**config.mk**
```make
export PLATFORM = ihp-sg13g2
export DESIGN_NAME = mmio_arbiter_flat
export DESIGN_NICKNAME = d
export VERILOG_FILES = /design/src/rtl/mmio_pkg.sv /design/src/rtl/mmio_arbiter_if.sv /design/src/rtl/mmio_arbiter.sv /design/src/flat_wrapper.sv
export SDC_FILE = /design/constraint.sdc
export NUM_CORES = 1
export LEC_CHECK = 0
export ABC_AREA = 1
export BUFFER_PORTS_ARGS = -buffer_cell sg13g2_buf_4
export CAP_MARGIN = 20
export CORE_MARGIN = 22
export CORE_UTILIZATION = 37
export CTS_CLUSTER_DIAMETER = 100
export DETAILED_ROUTE_END_ITERATION = 10
export GPL_TIMING_DRIVEN = 0
export PLACE_DENSITY = 0.61
export RECOVER_POWER = 100
export SYNTH_ARGS = -nofsm -noshare
export SYNTH_HDL_FRONTEND = slang
export SYNTH_SLANG_ARGS = --single-unit
```
**constraint.sdc**
```tcl
create_clock -name clk -period 2.61 [get_ports clk]
set_input_delay 0.261 -clock clk [delete_from_list [all_inputs] [get_ports clk]]
set_output_delay 0.261 -clock clk [all_outputs]
set_load 0.05 [all_outputs]
```
**src/rtl/mmio_pkg.sv**
```systemverilog
// ============================================================================
// Module      : mmio_pkg
// Description : Shared access encodings, arbiter FSM states and MMIO addresses.
// Revision    : 1.0 - initial release
// ============================================================================
`default_nettype none

package mmio_pkg;

    localparam logic [2:0] ACC_B  = 3'b000;
    localparam logic [2:0] ACC_H  = 3'b001;
    localparam logic [2:0] ACC_W  = 3'b010;
    localparam logic [2:0] ACC_BU = 3'b100;
    localparam logic [2:0] ACC_HU = 3'b101;

    localparam logic [31:0] KBD_DATA   = 32'hfbad_beef;
    localparam logic [31:0] UART_RDATA = 32'hfbad_a002;
    localparam logic [31:0] UART_WDATA = 32'hfbad_a003;
    localparam logic [31:0] LED_DATA   = 32'hfbad_c0fe;

    typedef enum logic [1:0] {
        ARB_IDLE  = 2'd0,
        ARB_ISSUE = 2'd1,
        ARB_RESP  = 2'd2
    } arb_state_t;

    typedef struct packed {
        logic        load;
        logic        store;
        logic [2:0]  access;
        logic [31:0] addr;
        logic [31:0] wdata;
    } mmio_req_t;

    // A request asserting both load and store is performed as a store.
    function automatic mmio_req_t normalise_req(
        input logic        load,
        input logic        store,
        input logic [2:0]  access,
        input logic [31:0] addr,
        input logic [31:0] wdata
    );
        mmio_req_t r;
        r.load   = load & ~store;
        r.store  = store;
        r.access = access;
        r.addr   = addr;
        r.wdata  = wdata;
        return r;
    endfunction

endpackage

`default_nettype wire

```
**src/rtl/mmio_arbiter_if.sv**
```systemverilog
// ============================================================================
// Module      : mmio_arbiter_if
// Description : Requester, slave-bus and status signals of the MMIO arbiter.
// Revision    : 1.0 - initial release
// ============================================================================
`default_nettype none

interface mmio_arbiter_if;

    logic        m0_req;
    logic        m0_load;
    logic        m0_store;
    logic [2:0]  m0_access;
    logic [31:0] m0_addr;
    logic [31:0] m0_wdata;
    logic        m0_ack;
    logic [31:0] m0_rdata;

    logic        m1_req;
    logic        m1_load;
    logic        m1_store;
    logic [2:0]  m1_access;
    logic [31:0] m1_addr;
    logic [31:0] m1_wdata;
    logic        m1_ack;
    logic [31:0] m1_rdata;

    logic        s_load;
    logic        s_store;
    logic [2:0]  s_access;
    logic [31:0] s_addr;
    logic [31:0] s_data_in;
    logic [31:0] s_data_out;

    logic        grant_id;
    logic        busy;

    // Arbiter side
    modport slave (
        input  m0_req, m0_load, m0_store, m0_access, m0_addr, m0_wdata,
        input  m1_req, m1_load, m1_store, m1_access, m1_addr, m1_wdata,
        input  s_data_out,
        output m0_ack, m0_rdata, m1_ack, m1_rdata,
        output s_load, s_store, s_access, s_addr, s_data_in,
        output grant_id, busy
    );

    // Requesters plus the MMIO block
    modport master (
        output m0_req, m0_load, m0_store, m0_access, m0_addr, m0_wdata,
        output m1_req, m1_load, m1_store, m1_access, m1_addr, m1_wdata,
        output s_data_out,
        input  m0_ack, m0_rdata, m1_ack, m1_rdata,
        input  s_load, s_store, s_access, s_addr, s_data_in,
        input  grant_id, busy
    );

endinterface

`default_nettype wire

```
**src/rtl/mmio_arbiter.sv**
```systemverilog
// ============================================================================
// Module      : mmio_arbiter
// Description : Two-master MMIO arbiter, fixed m0 priority with m1 starvation
//               promotion; every slave access lasts exactly one cycle.
// Revision    : 1.0 - initial release
// ============================================================================
`default_nettype none

module mmio_arbiter
    import mmio_pkg::*;
#(
    parameter int unsigned STARVE_LIMIT = 4
) (
    input wire            clk,
    input wire            rst,
    mmio_arbiter_if.slave bus
);

    localparam logic [3:0] C_STARVE_LIMIT = 4'(STARVE_LIMIT);

    arb_state_t  r_state;
    arb_state_t  w_state_next;
    mmio_req_t   r_req;
    mmio_req_t   w_req_sel;
    logic        r_grant;
    logic        w_m1_win;
    logic        w_any_req;
    logic [3:0]  r_starve_cnt;
    logic [3:0]  w_starve_next;
    logic [31:0] r_rdata0;
    logic [31:0] r_rdata1;
    logic        w_issue;
    logic        w_slave_active;

    assign w_any_req = bus.m0_req | bus.m1_req;

    always_ff @(posedge clk) begin
        if (!rst) begin
            r_state <= ARB_IDLE;
        end else begin
            r_state <= w_state_next;
        end
    end

    always_comb begin
        w_state_next  = r_state;
        w_m1_win      = 1'b0;
        w_starve_next = r_starve_cnt;
        case (r_state)
            ARB_IDLE: begin
                if (bus.m0_req && bus.m1_req) begin
                    if (r_starve_cnt >= C_STARVE_LIMIT) begin
                        w_m1_win      = 1'b1;
                        w_starve_next = 4'd0;
                    end else begin
                        w_starve_next = r_starve_cnt + 4'd1;
                    end
                end else if (bus.m1_req) begin
                    w_m1_win      = 1'b1;
                    w_starve_next = 4'd0;
                end else begin
                    // m1 not waiting, so it cannot be starving
                    w_starve_next = 4'd0;
                end
                if (w_any_req) begin
                    w_state_next = ARB_ISSUE;
                end
            end
            ARB_ISSUE: w_state_next = ARB_RESP;
            ARB_RESP:  w_state_next = ARB_IDLE;
            default:   w_state_next = ARB_IDLE;
        endcase
    end

    assign w_req_sel = w_m1_win
        ? normalise_req(bus.m1_load, bus.m1_store, bus.m1_access, bus.m1_addr, bus.m1_wdata)
        : normalise_req(bus.m0_load, bus.m0_store, bus.m0_access, bus.m0_addr, bus.m0_wdata);

    always_ff @(posedge clk) begin
        if (!rst) begin
            r_starve_cnt <= 4'd0;
            r_grant      <= 1'b0;
            r_req        <= '0;
            r_rdata0     <= 32'd0;
            r_rdata1     <= 32'd0;
        end else begin
            if (r_state == ARB_IDLE) begin
                r_starve_cnt <= w_starve_next;
                if (w_any_req) begin
                    r_req   <= w_req_sel;
                    r_grant <= w_m1_win;
                end
            end
            if (r_state == ARB_ISSUE) begin
                if (r_grant) begin
                    r_rdata1 <= r_req.load ? bus.s_data_out : 32'd0;
                end else begin
                    r_rdata0 <= r_req.load ? bus.s_data_out : 32'd0;
                end
            end
        end
    end

    // Null transactions keep the whole slave bus quiet, not just the strobes.
    assign w_issue        = (r_state == ARB_ISSUE);
    assign w_slave_active = w_issue & (r_req.load | r_req.store);

    assign bus.s_load    = w_issue & r_req.load;
    assign bus.s_store   = w_issue & r_req.store;
    assign bus.s_access  = w_slave_active ? r_req.access : 3'd0;
    assign bus.s_addr    = w_slave_active ? r_req.addr   : 32'd0;
    assign bus.s_data_in = w_slave_active ? r_req.wdata  : 32'd0;

    assign bus.m0_ack   = (r_state == ARB_RESP) & ~r_grant;
    assign bus.m1_ack   = (r_state == ARB_RESP) &  r_grant;
    assign bus.m0_rdata = r_rdata0;
    assign bus.m1_rdata = r_rdata1;
    assign bus.grant_id = r_grant;
    assign bus.busy     = (r_state != ARB_IDLE);

endmodule

`default_nettype wire

```
**src/flat_wrapper.sv**
```systemverilog
// flat-port wrapper written by rule: the top's interface ports become plain ports
module mmio_arbiter_flat import mmio_pkg::*;
#(
    parameter int unsigned STARVE_LIMIT = 4
)
  (clk, rst, bus_m0_req, bus_m0_load, bus_m0_store, bus_m0_access, bus_m0_addr, bus_m0_wdata, bus_m1_req, bus_m1_load, bus_m1_store, bus_m1_access, bus_m1_addr, bus_m1_wdata, bus_s_data_out, bus_m0_ack, bus_m0_rdata, bus_m1_ack, bus_m1_rdata, bus_s_load, bus_s_store, bus_s_access, bus_s_addr, bus_s_data_in, bus_grant_id, bus_busy);
  mmio_arbiter_if bus_i ();
  input wire clk;
  input wire rst;
  input wire logic [$bits(bus_i.m0_req)-1:0] bus_m0_req;
  input wire logic [$bits(bus_i.m0_load)-1:0] bus_m0_load;
  input wire logic [$bits(bus_i.m0_store)-1:0] bus_m0_store;
  input wire logic [$bits(bus_i.m0_access)-1:0] bus_m0_access;
  input wire logic [$bits(bus_i.m0_addr)-1:0] bus_m0_addr;
  input wire logic [$bits(bus_i.m0_wdata)-1:0] bus_m0_wdata;
  input wire logic [$bits(bus_i.m1_req)-1:0] bus_m1_req;
  input wire logic [$bits(bus_i.m1_load)-1:0] bus_m1_load;
  input wire logic [$bits(bus_i.m1_store)-1:0] bus_m1_store;
  input wire logic [$bits(bus_i.m1_access)-1:0] bus_m1_access;
  input wire logic [$bits(bus_i.m1_addr)-1:0] bus_m1_addr;
  input wire logic [$bits(bus_i.m1_wdata)-1:0] bus_m1_wdata;
  input wire logic [$bits(bus_i.s_data_out)-1:0] bus_s_data_out;
  output wire logic [$bits(bus_i.m0_ack)-1:0] bus_m0_ack;
  output wire logic [$bits(bus_i.m0_rdata)-1:0] bus_m0_rdata;
  output wire logic [$bits(bus_i.m1_ack)-1:0] bus_m1_ack;
  output wire logic [$bits(bus_i.m1_rdata)-1:0] bus_m1_rdata;
  output wire logic [$bits(bus_i.s_load)-1:0] bus_s_load;
  output wire logic [$bits(bus_i.s_store)-1:0] bus_s_store;
  output wire logic [$bits(bus_i.s_access)-1:0] bus_s_access;
  output wire logic [$bits(bus_i.s_addr)-1:0] bus_s_addr;
  output wire logic [$bits(bus_i.s_data_in)-1:0] bus_s_data_in;
  output wire logic [$bits(bus_i.grant_id)-1:0] bus_grant_id;
  output wire logic [$bits(bus_i.busy)-1:0] bus_busy;
  assign bus_i.m0_req = bus_m0_req;
  assign bus_i.m0_load = bus_m0_load;
  assign bus_i.m0_store = bus_m0_store;
  assign bus_i.m0_access = bus_m0_access;
  assign bus_i.m0_addr = bus_m0_addr;
  assign bus_i.m0_wdata = bus_m0_wdata;
  assign bus_i.m1_req = bus_m1_req;
  assign bus_i.m1_load = bus_m1_load;
  assign bus_i.m1_store = bus_m1_store;
  assign bus_i.m1_access = bus_m1_access;
  assign bus_i.m1_addr = bus_m1_addr;
  assign bus_i.m1_wdata = bus_m1_wdata;
  assign bus_i.s_data_out = bus_s_data_out;
  assign bus_m0_ack = bus_i.m0_ack;
  assign bus_m0_rdata = bus_i.m0_rdata;
  assign bus_m1_ack = bus_i.m1_ack;
  assign bus_m1_rdata = bus_i.m1_rdata;
  assign bus_s_load = bus_i.s_load;
  assign bus_s_store = bus_i.s_store;
  assign bus_s_access = bus_i.s_access;
  assign bus_s_addr = bus_i.s_addr;
  assign bus_s_data_in = bus_i.s_data_in;
  assign bus_grant_id = bus_i.grant_id;
  assign bus_busy = bus_i.busy;
  mmio_arbiter #(.STARVE_LIMIT(STARVE_LIMIT)) u_core (.clk(clk), .rst(rst), .bus(bus_i));
endmodule
```
==> results of run 1 <==
-- placed cells by master, fill, tap and decap left out --
cell / instances
dlygate4sd3_1: 2
buf_8: 34
o21ai_1: 131
nor2_1: 51
buf_1: 241
buf_16: 18
dlygate4sd2_1: 1
nand2_1: 89
buf_2: 16
tiehi: 139
nand3_1: 2
nand3b_1: 1
buf_4: 185
nand4_1: 1
dfrbpq_1: 139
inv_4: 1
nand2_2: 1
nor2b_2: 1
nor2b_1: 71
a21oi_1: 204
nor3_1: 3
inv_1: 21
-- final timing paths --
check / cells after the start / slack, ns / from / endpoint
worst max register to register: 10 / 0.46 / u_core.r_state[1]$_SDFFE_PN0P_ / u_core.r_req[15]$_SDFFE_PN0P_
worst min register to register: 2 / 0.30 / u_core.bus.m0_rdata[14]$_SDFFE_PN0P_ / u_core.bus.m0_rdata[14]$_SDFFE_PN0P_
worst max-delay path: 10 / 0.44 / u_core.r_state[1]$_SDFFE_PN0P_ / bus_s_addr[6]
worst min-delay path: 3 / 0.06 / bus_m0_wdata[3] / u_core.r_req[3]$_SDFFE_PN0P_
-- kinds of logic after synthesis --
logic type / Yosys count
and+or+nand+nor: 220
AOI/OAI and AO/OA: 335
buffers and inverters: 82
other: 1
DFF: 139
-- worst reg2reg max path: cells and delay by family, from the launching register on --
kind | cells | stage delay, ns
flip-flops | 1 | 0.19
buffers and inverters | 5 | 1.23
AO/OA/AOI/OAI | 2 | 0.21
AND/OR/NAND/NOR | 3 | 0.39
-- sequential cells by signal, indices dropped and copies added (netlist names) --
register and cells:
u_core.r_starve_cnt 3, u_core.r_state 2, u_core.bus.m0_rdata 32, u_core.bus.grant_id 1
u_core.r_req 69, u_core.bus.m1_rdata 32
-- routing by layer --
layer   vias up  part of all wire  GRT usage
Metal5        -                 0          0
Metal4        0             0.026    0.00365
Metal3      114              0.46      0.168
Metal2     3311              0.51      0.254
Metal1     3756                 -          -
-- metrics by stage --
| stage | power [W] | setup slack, ns | instances | utilization | area (µm²) |
|---|---|---|---|---|---|
| 5_1_grt | 0.00685 | 0.229 | 1352 | 0.566 | 19000 |
| 3_5_place_dp | 0.00414 | 0.979 | 1292 | 0.557 | 18700 |
| 6_report | 0.00664 | 0.436 | 1352 | 0.566 | 19000 |
| 3_3_place_gp | 0.00409 | 1.36 | 1224 | 0.542 | 18200 |
| 4_1_cts | 0.00676 | 0.578 | 1352 | 0.604 | 20200 |
| 2_1_floorplan | 0.00371 | 1.02 | 915 | - | 13700 |
-- power by group --
part | internal, W | switching (W)
Combinational | 0.000342 | 0.000515
Sequential | 0.00311 | 0.0000560
Clock | 0.00183 | 0.000786
-- layout make-up --
| class | count | area share |
|---|---|---|
| buffer | 71 | 0.0372 |
| clock buffer | 49 | 0.0792 |
| clock inverter | 11 | 0.00315 |
| inverter | 11 | 0.00344 |
| multi-input combinational | 555 | 0.252 |
| sequential | 139 | 0.359 |
| tie | 139 | 0.0531 |
| timing repair buffer | 377 | 0.213 |
==> flow_metrics.tcl, run 1 <==
set metrics [dict create \
    slowest_stage "buf_1" \
    wirelength_mm 41.5 \
    violations "fanout limit" \
    nets 1517 \
    avgSynthCellArea_um2 16.3 \
    io_buffers 309 \
    tns_ns 0 \
    start_kind "flop" \
    wl_metal2_mm 21.2 \
    max-slew-margin-rel 0.881 \
    core_um2 33500 \
    critical_path_arrival_ns 1.91 \
    grt_max_degree 17 \
    ir_worst_vdd_v 0.0101 \
    synth_area_um2 12700 \
    ys_ff_latch 139 \
    area_growth_pct 49.5 \
    power_density_nw_per_um2 350 \
    finalCritPeriodShare 0.833 \
    clock-sinks 139 \
    synth_mux_area_frac 0 \
    synth.distinct_cells 24 \
    chipWidth_um 229 \
    status "finished with violations" \
    grt.total_usage 0.104 \
    antenna_found_initial 0 \
    max_stage_delay_ns 0.22 \
    wl_metal4_mm 1.08 \
    synth_compound_area_frac 0.241 \
    postCtsHoldBufs 0 \
    setup_violations 0 \
    multi_input_area_um2 4790 \
    yosysMostFrequentCell "a21oi_1" \
    clk_path_buf_depth 3 \
    slew_violations 0 \
    yosysWarnings 1 \
    dieHeight_um 229 \
    netlist.area_leader.share 0.536 \
    cts-resized-gates 0 \
    diodes 0 \
    grt_pass1_vias 7679 \
    synthSimpleGateAreaFrac 0.139 \
    drc 0 \
    postSynthCellCount 777 \
    gr-total-overflow 0 \
    avgRoutedWirePerCell_um 30.7 \
    critPathTopFamily "buffers and inverters" \
    vias 7181 \
    synthXorXnorAreaFrac 0 \
    ant_nets 0 \
    grt_pass1_wl_mm 59.2 \
    criticalPathCategory "reg -> out" \
    fmax_mhz 460 \
    cts_root_buf "buf_8" \
    crit_top_cell "buf_1" \
    rsz0062_at_grt "false" \
    p_leak_nw 1020 \
    synth_comb_area_leader "compound AO/OA/AOI/OAI gates" \
    layout_min_cycle_time_ns 2.17 \
    maxCapViolCount 0 \
    postCtsSetupBuffers 0 \
    tightest_slew_ns 0.299 \
    clk_latency_ns 0.37 \
    wl_metal3_mm 19.2 \
    timing.hold.ws_ns 0.0636 \
    crit_buf_inv 6 \
    fillCellCount 1994 \
    ys_top_cells_by_area "dfrbpq_1 (54%), a21oi_1 (14%), o21ai_1 (9.4%)" \
    ioPinCount 311 \
    start_util 0.379 \
    crit_path_cell_trace "inv_4, nand2_1, nor2b_1, nor2_1, buf_1, buf_1, buf_1, buf_1, nor2b_1, buf_1" \
    yosys-top-cells-count "a21oi_1 (201), dfrbpq_1 (139), o21ai_1 (131)" \
    cts_tree "done" \
    drt_iter0_drc 299 \
    first_pass_iters 4 \
    critPathRequiredTime_ns 2.35 \
    htreeDepth 5 \
    hold_violations 0 \
    gp_congestion 0.589 \
    dieArea_um2 52500 \
    crit_path_max_fanout 8 \
    rows 48 \
    hp-class "in -> reg" \
    hpwl_mm 34.1 \
    yosysSeqAreaShare 0.536 \
    register_area_um2 6810 \
    cts_buffers 49 \
    layout-drive-gt1-share 0.189 \
    endpoint_kind "output port" \
    via_per_inst 5.31 \
    synth_top_cell_by_area "dfrbpq_1" \
    nWellTaps 0 \
    fin_skew_ns 0.00665 \
    clkTransAtPathRegs_ns 0.03 \
    drv_fanout 1 \
    synth_ff_type "dfrbpq_1" \
]
Note: power is estimated with default switching activity, not from simulation.
==> run 2: changes to the inputs <==
--- a/config.mk
+++ b/config.mk
@@ -5,7 +5,7 @@
 export SDC_FILE = /design/constraint.sdc
 export NUM_CORES = 1
 export LEC_CHECK = 0
-export ABC_AREA = 1
+export ABC_AREA = 0
 export BUFFER_PORTS_ARGS = -buffer_cell sg13g2_buf_4
 export CAP_MARGIN = 20
 export CORE_MARGIN = 22
@@ -13,7 +13,7 @@
 export CTS_CLUSTER_DIAMETER = 100
 export DETAILED_ROUTE_END_ITERATION = 10
 export GPL_TIMING_DRIVEN = 0
-export PLACE_DENSITY = 0.61
+export PLACE_DENSITY = 0.63
 export RECOVER_POWER = 100
 export SYNTH_ARGS = -nofsm -noshare
 export SYNTH_HDL_FRONTEND = slang
==> constraint.sdc (replaced) <==
create_clock -name clk -period 1.74 [get_ports clk]
set_input_delay 0.174 -clock clk [delete_from_list [all_inputs] [get_ports clk]]
set_output_delay 0.174 -clock clk [all_outputs]
set_load 0.05 [all_outputs]
==> flow_metrics.tcl, run 2 <==
set metrics [dict create \
    postLayoutCoreUtil 0.649 \
    min_from "bus_m1_wdata[17]" \
    fin_skew_ns 0.00611 \
    cts_root_buf "buf_8" \
    layout-drive-gt1-share 0.295 \
    critPathRequiredTime_ns 1.57 \
    grt_max_degree 17 \
    htreeDepth 5 \
    r2r_setup_slack_ns 0.09 \
    maxCapViolCount 0 \
    finalCritPeriodShare 0.945 \
    drv_fanout 1 \
    register_area_um2 6810 \
    via_per_inst 5.20 \
    slew_violations 0 \
    gr-total-overflow 0 \
    rows 49 \
    clkTransAtPathRegs_ns 0.03 \
    ys_top_cells_by_area "dfrbpq_1 (52%), a21oi_1 (11%), nand2_1 (9.2%)" \
    min_to "u_core.r_req[17]$_SDFFE_PN0P_" \
    status "finished with violations" \
    start_util 0.377 \
    power_density_nw_per_um2 442 \
    yosysWarnings 1 \
    clk_path_buf_depth 3 \
    criticalPathCategory "reg -> out" \
    ir_worst_vdd_v 0.0109 \
    yosysMostFrequentCell "nand2_1" \
    crit_path_max_fanout 8 \
    dieHeight_um 232 \
    grt.total_usage 0.107 \
    place_ws_ns -0.0139 \
    endpoint_kind "output port" \
    synth_ff_type "dfrbpq_1" \
    dieArea_um2 53900 \
    first_pass_iters 4 \
    gp_congestion 0.616 \
    p_leak_nw 987 \
    violations "fanout limit" \
    avgSynthCellArea_um2 16.0 \
    netlist.area_leader.share 0.520 \
    hpwl_mm 34.1 \
    r2r_start "u_core.r_state[1]$_SDFFE_PN0P_" \
    nWellTaps 0 \
    power_w 0.00999 \
    ant_nets 0 \
    critical_path_arrival_ns 1.47 \
    drt_iter0_drc 390 \
    hold_violations 0 \
    finalNonFillerCells 1501 \
    nets 1666 \
    multi_input_area_um2 5210 \
    layout_common_cells "buf_4 (308), nand2_1 (166), a21oi_1 (163)" \
    layout_commonest_cell "buf_4" \
    postSynthCellCount 818 \
    ioPinCount 311 \
    tightest_slew_ns 0.282 \
    start_kind "flop" \
    layout_setup_ws_ns 0.0949 \
    ys_ff_latch 139 \
    hp-class "in -> reg" \
    yosys-top-cells-count "nand2_1 (166), a21oi_1 (163), dfrbpq_1 (139)" \
    grt_pass1_wl_mm 63.9 \
    wirelength_mm 43.6 \
    layout_min_cycle_time_ns 1.65 \
    yosysSeqAreaShare 0.520 \
    fillCellCount 1745 \
    clk_latency_ns 0.37 \
    io_buffers 309 \
    cts_tree "done" \
    synth_area_um2 13100 \
    synth_top_cell_by_area "dfrbpq_1" \
    hold-path-cell-count 3 \
    r2r_end "u_core.r_req[39]$_SDFFE_PN0P_" \
    drc 0 \
    reg2reg_depth 8 \
    core_um2 34800 \
    fmax_mhz 608 \
    avgRoutedWirePerCell_um 29.0 \
    vias 7808 \
    setup_violations 0 \
    area_growth_pct 72.3 \
    clock-sinks 139 \
    rsz0062_at_grt "true" \
    max-slew-margin-rel 0.887 \
    dp_cells 1332 \
    max_flop_register "u_core.r_req" \
    synth.distinct_cells 25 \
    largest_reg_flops 69 \
    antenna_found_initial 0 \
    chipWidth_um 232 \
    diodes 0 \
    grt_pass1_vias 8252 \
    cts_buffers 49 \
]
==> run 2: cell count changes in the layout (fill, tap and decap cells not counted), sizes merged, moves of 6 or more <==
cell / before / now
a21oi: 204 / 173
and2: 0 / 102
buf: 494 / 503
dlygate4sd3: 2 / 104
inv: 22 / 16
nand2: 90 / 166
nor2: 51 / 10
nor2b: 72 / 3
o21ai: 131 / 102
or2: 0 / 32
==> run 2: metrics by stage <==
stage | TNS (ns) | hold slack (ns) | area [µm²]
after floorplan | 0 | 0.275 | 14100
after global placement | 0 | 0.289 | 18600
after detailed placement | -0.105 | 0.293 | 19100
after CTS | 0 | 0.000540 | 22400
after global routing | -0.0233 | 0.00524 | 22600
final | 0 | 0.0176 | 22600
==> run 2: cell families after synthesis <==
| kind of cell | count (synthesis) | share of synthesized area |
|---|---|---|
| flops | 139 | 0.520 |
| other cells | 1 | 0.000554 |
| compound gates | 276 | 0.195 |
| buf+inv | 78 | 0.0827 |
| simple gates | 324 | 0.202 |
==> run 2: critical path, cell delays in order, from the launching register on <==
cell	delay [ns]
dfrbpq_2	0.20
nor2b_2	0.12
nor2b_2	0.11
buf_2	0.09
buf_8	0.08
buf_8	0.09
buf_8	0.08
buf_4	0.11
and2_1	0.10
buf_4	0.12
==> run 2: power breakdown <==
part / switching, W / internal [W]
Clock: 0.00120 / 0.00274
Sequential: 0.0000657 / 0.00458
Combinational: 0.000676 / 0.000725
==> run 2: worst max-delay path by stage <==
stage                                      from                 to  slack (ns)  depth (start not counted)
2_1_floorplan  u_core.bus.grant_id$_SDFFE_PN0P_         bus_m1_ack        0.64                          2
3_3_place_gp     u_core.r_state[0]$_SDFFE_PN0P_  bus_s_data_in[30]        0.44                          6
3_5_place_dp     u_core.r_state[0]$_SDFFE_PN0P_     bus_s_addr[12]       -0.01                          9
4_1_cts          u_core.r_state[0]$_SDFFE_PN0P_  bus_s_data_in[30]        0.02                          7
5_1_grt          u_core.r_state[0]$_SDFFE_PN0P_  bus_s_data_in[22]       -0.01                          8
6_report         u_core.r_state[0]$_SDFFE_PN0P_     bus_s_addr[16]        0.09                          9
==> run 2: routing by layer <==
layer | global-route usage | vias up | wire, µm
Metal2 | 0.262 | 3606 | 22400
Metal1 | - | 4047 | -
Metal4 | 0.000973 | 2 | 1330
Metal3 | 0.175 | 153 | 19800
Metal5 | 0 | - | 21
==> run 2: area by class of cell <==
| class | instances | area share |
|---|---|---|
| inverter | 5 | 0.00145 |
| clock buffer | 49 | 0.0666 |
| tie | 139 | 0.0447 |
| sequential | 139 | 0.302 |
| buffer | 73 | 0.0465 |
| multi-input combinational | 600 | 0.231 |
| clock inverter | 11 | 0.00265 |
| timing repair buffer | 485 | 0.305 |
==> run 2: timing repair <==
action,4_1_cts,5_1_grt
gates resized for setup,12,21
pin swaps,0,1
endpoints found under the hold margin,69,1
hold buffers,103,1
setup buffers,2,3
endpoints found under the setup margin,59,50
==> run 3: changes to the inputs <==
--- a/config.mk
+++ b/config.mk
@@ -6,14 +6,14 @@
 export NUM_CORES = 1
 export LEC_CHECK = 0
 export ABC_AREA = 0
-export BUFFER_PORTS_ARGS = -buffer_cell sg13g2_buf_4
 export CAP_MARGIN = 20
 export CORE_MARGIN = 22
 export CORE_UTILIZATION = 37
 export CTS_CLUSTER_DIAMETER = 100
 export DETAILED_ROUTE_END_ITERATION = 10
+export DONT_BUFFER_PORTS = 1
 export GPL_TIMING_DRIVEN = 0
-export PLACE_DENSITY = 0.63
+export PLACE_DENSITY = 0.53
 export RECOVER_POWER = 100
 export SYNTH_ARGS = -nofsm -noshare
 export SYNTH_HDL_FRONTEND = slang
==> flow_metrics.tcl, run 3 (synthesis gave the netlist of run 2 again) <==
set metrics [dict create \
    clk_path_buf_depth 3 \
    criticalPathCategory "reg -> out" \
    start_kind "flop" \
    grt.total_usage 0.0989 \
    wl_metal2_mm 20.3 \
    io_buffers 0 \
    hpwl_mm 30.3 \
    dr.max_layer_used "Metal4" \
    cts_buffers 49 \
    drt_iter0_drc 343 \
    violations "fanout limit" \
    tightest_slew_ns 0.804 \
    clk_latency_ns 0.37 \
    nets 1424 \
    reg2reg_depth 9 \
    ant_nets 0 \
    fmax_mhz 595 \
    htreeDepth 5 \
    slowest_stage "nor3_1" \
    dieArea_um2 53900 \
    antenna_found_initial 0 \
    chipWidth_um 232 \
    clkTransAtPathRegs_ns 0.03 \
    grt_max_degree 17 \
    rows 49 \
    timing.hold.ws_ns 0.0219 \
    wl_metal4_mm 1.38 \
    layout-drive-gt1-share 0.133 \
    largest_reg_flops 69 \
    nWellTaps 0 \
    critPathRequiredTime_ns 1.57 \
    finalCritPeriodShare 0.966 \
    endpoint_kind "output port" \
    avgRoutedWirePerCell_um 32.2 \
    layout_setup_ws_ns 0.0592 \
    postLayoutCoreUtil 0.547 \
    status "finished with violations" \
    area_growth_pct 45.0 \
    ir_worst_vdd_v 0.00844 \
    vias 6953 \
    p_leak_nw 1130 \
    max_stage_delay_ns 0.64 \
    grt_pass1_wl_mm 58.5 \
    grt_pass1_vias 7362 \
    clock-sinks 139 \
    crit_path_cell_trace "inv_1, nor3_1" \
    setup_violations 0 \
    fin_skew_ns 0.00761 \
    cts_root_buf "buf_8" \
    cts_tree "done" \
    layout_min_cycle_time_ns 1.68 \
    gp_congestion 0.605 \
    wirelength_mm 40.5 \
    diodes 0 \
    hold_violations 0 \
    place_ws_ns -0.0766 \
    layout_common_cells "dlygate4sd3_1 (169), nand2_1 (166), a21oi_1 (163)" \
    layout_commonest_cell "dlygate4sd3_1" \
    via_per_inst 5.52 \
    rsz0062_at_grt "true" \
    start_util 0.377 \
    drc 0 \
    core_um2 34800 \
    crit_path_max_fanout 5 \
    gr-total-overflow 0 \
    power_density_nw_per_um2 516 \
    drv_fanout 1 \
    slew_violations 0 \
    hold-path-cell-count 4 \
    dieHeight_um 232 \
    ioPinCount 311 \
    hp-class "in -> reg" \
    max_flop_register "u_core.r_req" \
    critical_path_arrival_ns 1.51 \
    tns_ns 0 \
    wl_metal3_mm 18.8 \
    max-slew-margin-rel 0.679 \
    first_pass_iters 4 \
    maxCapViolCount 0 \
]
## run 3: worst max-delay path: cells and delay by family, from the launching register on
| kind | cells | cell delay (ns) |
|---|---|---|
| AND/OR/NAND/NOR | 1 | 0.64 |
| flip-flops | 1 | 0.39 |
| buffers and inverters | 1 | 0.11 |
## run 3: stage by stage
step,instances,power [W],area (µm²)
6_report,1259,0.00981,19000
5_1_grt,1259,0.0101,19000
4_1_cts,1254,0.00984,19000
3_5_place_dp,1023,0.00554,14600
3_3_place_gp,956,0.00548,14100
2_1_floorplan,956,0.00530,14100
## run 3: final cells by class
type	count	area, µm²
Fill cell	1952	15800
Sequential cell	139	6810
Multi-Input combinational cell	600	5290
Timing Repair Buffer	243	3370
Clock buffer	49	1500
Tie cell	139	1010
Buffer	73	925
Clock inverter	11	59.9
Inverter	5	32.7
## run 3: final timing paths
path | from | to | slack [ns]
hold reg to reg | u_core.r_starve_cnt[2]$_SDFFE_PN0P_ | u_core.r_starve_cnt[2]$_SDFFE_PN0P_ | 0.31
setup / recovery | u_core.bus.grant_id$_SDFFE_PN0P_ | bus_m1_ack | 0.06
setup reg to reg | u_core.r_state[0]$_SDFFE_PN0P_ | u_core.r_req[5]$_SDFFE_PN0P_ | 0.11
hold / removal | bus_m1_req | u_core.r_starve_cnt[0]$_SDFFE_PN0P_ | 0.02
## run 3: what timing repair did
item,in CTS,in global routing
pin swaps,8,4
setup buffers,2,5
gates resized for setup,42,27
endpoints found under the hold margin,125,0
hold buffers,169,0
endpoints found under the setup margin,59,92
## run 3: power breakdown
part           internal, W  switching, W  total [W]
Sequential         0.00458      0.000105    0.00468
Clock              0.00274       0.00121    0.00395
Combinational     0.000578      0.000598    0.00118
Total              0.00790       0.00191    0.00981
## run 3: routing by layer
layer / vias up / GRT usage
Metal1: 3573 / -
Metal3: 153 / 0.164
Metal4: 0 / 0.00316
Metal5: - / 0
Metal2: 3227 / 0.237
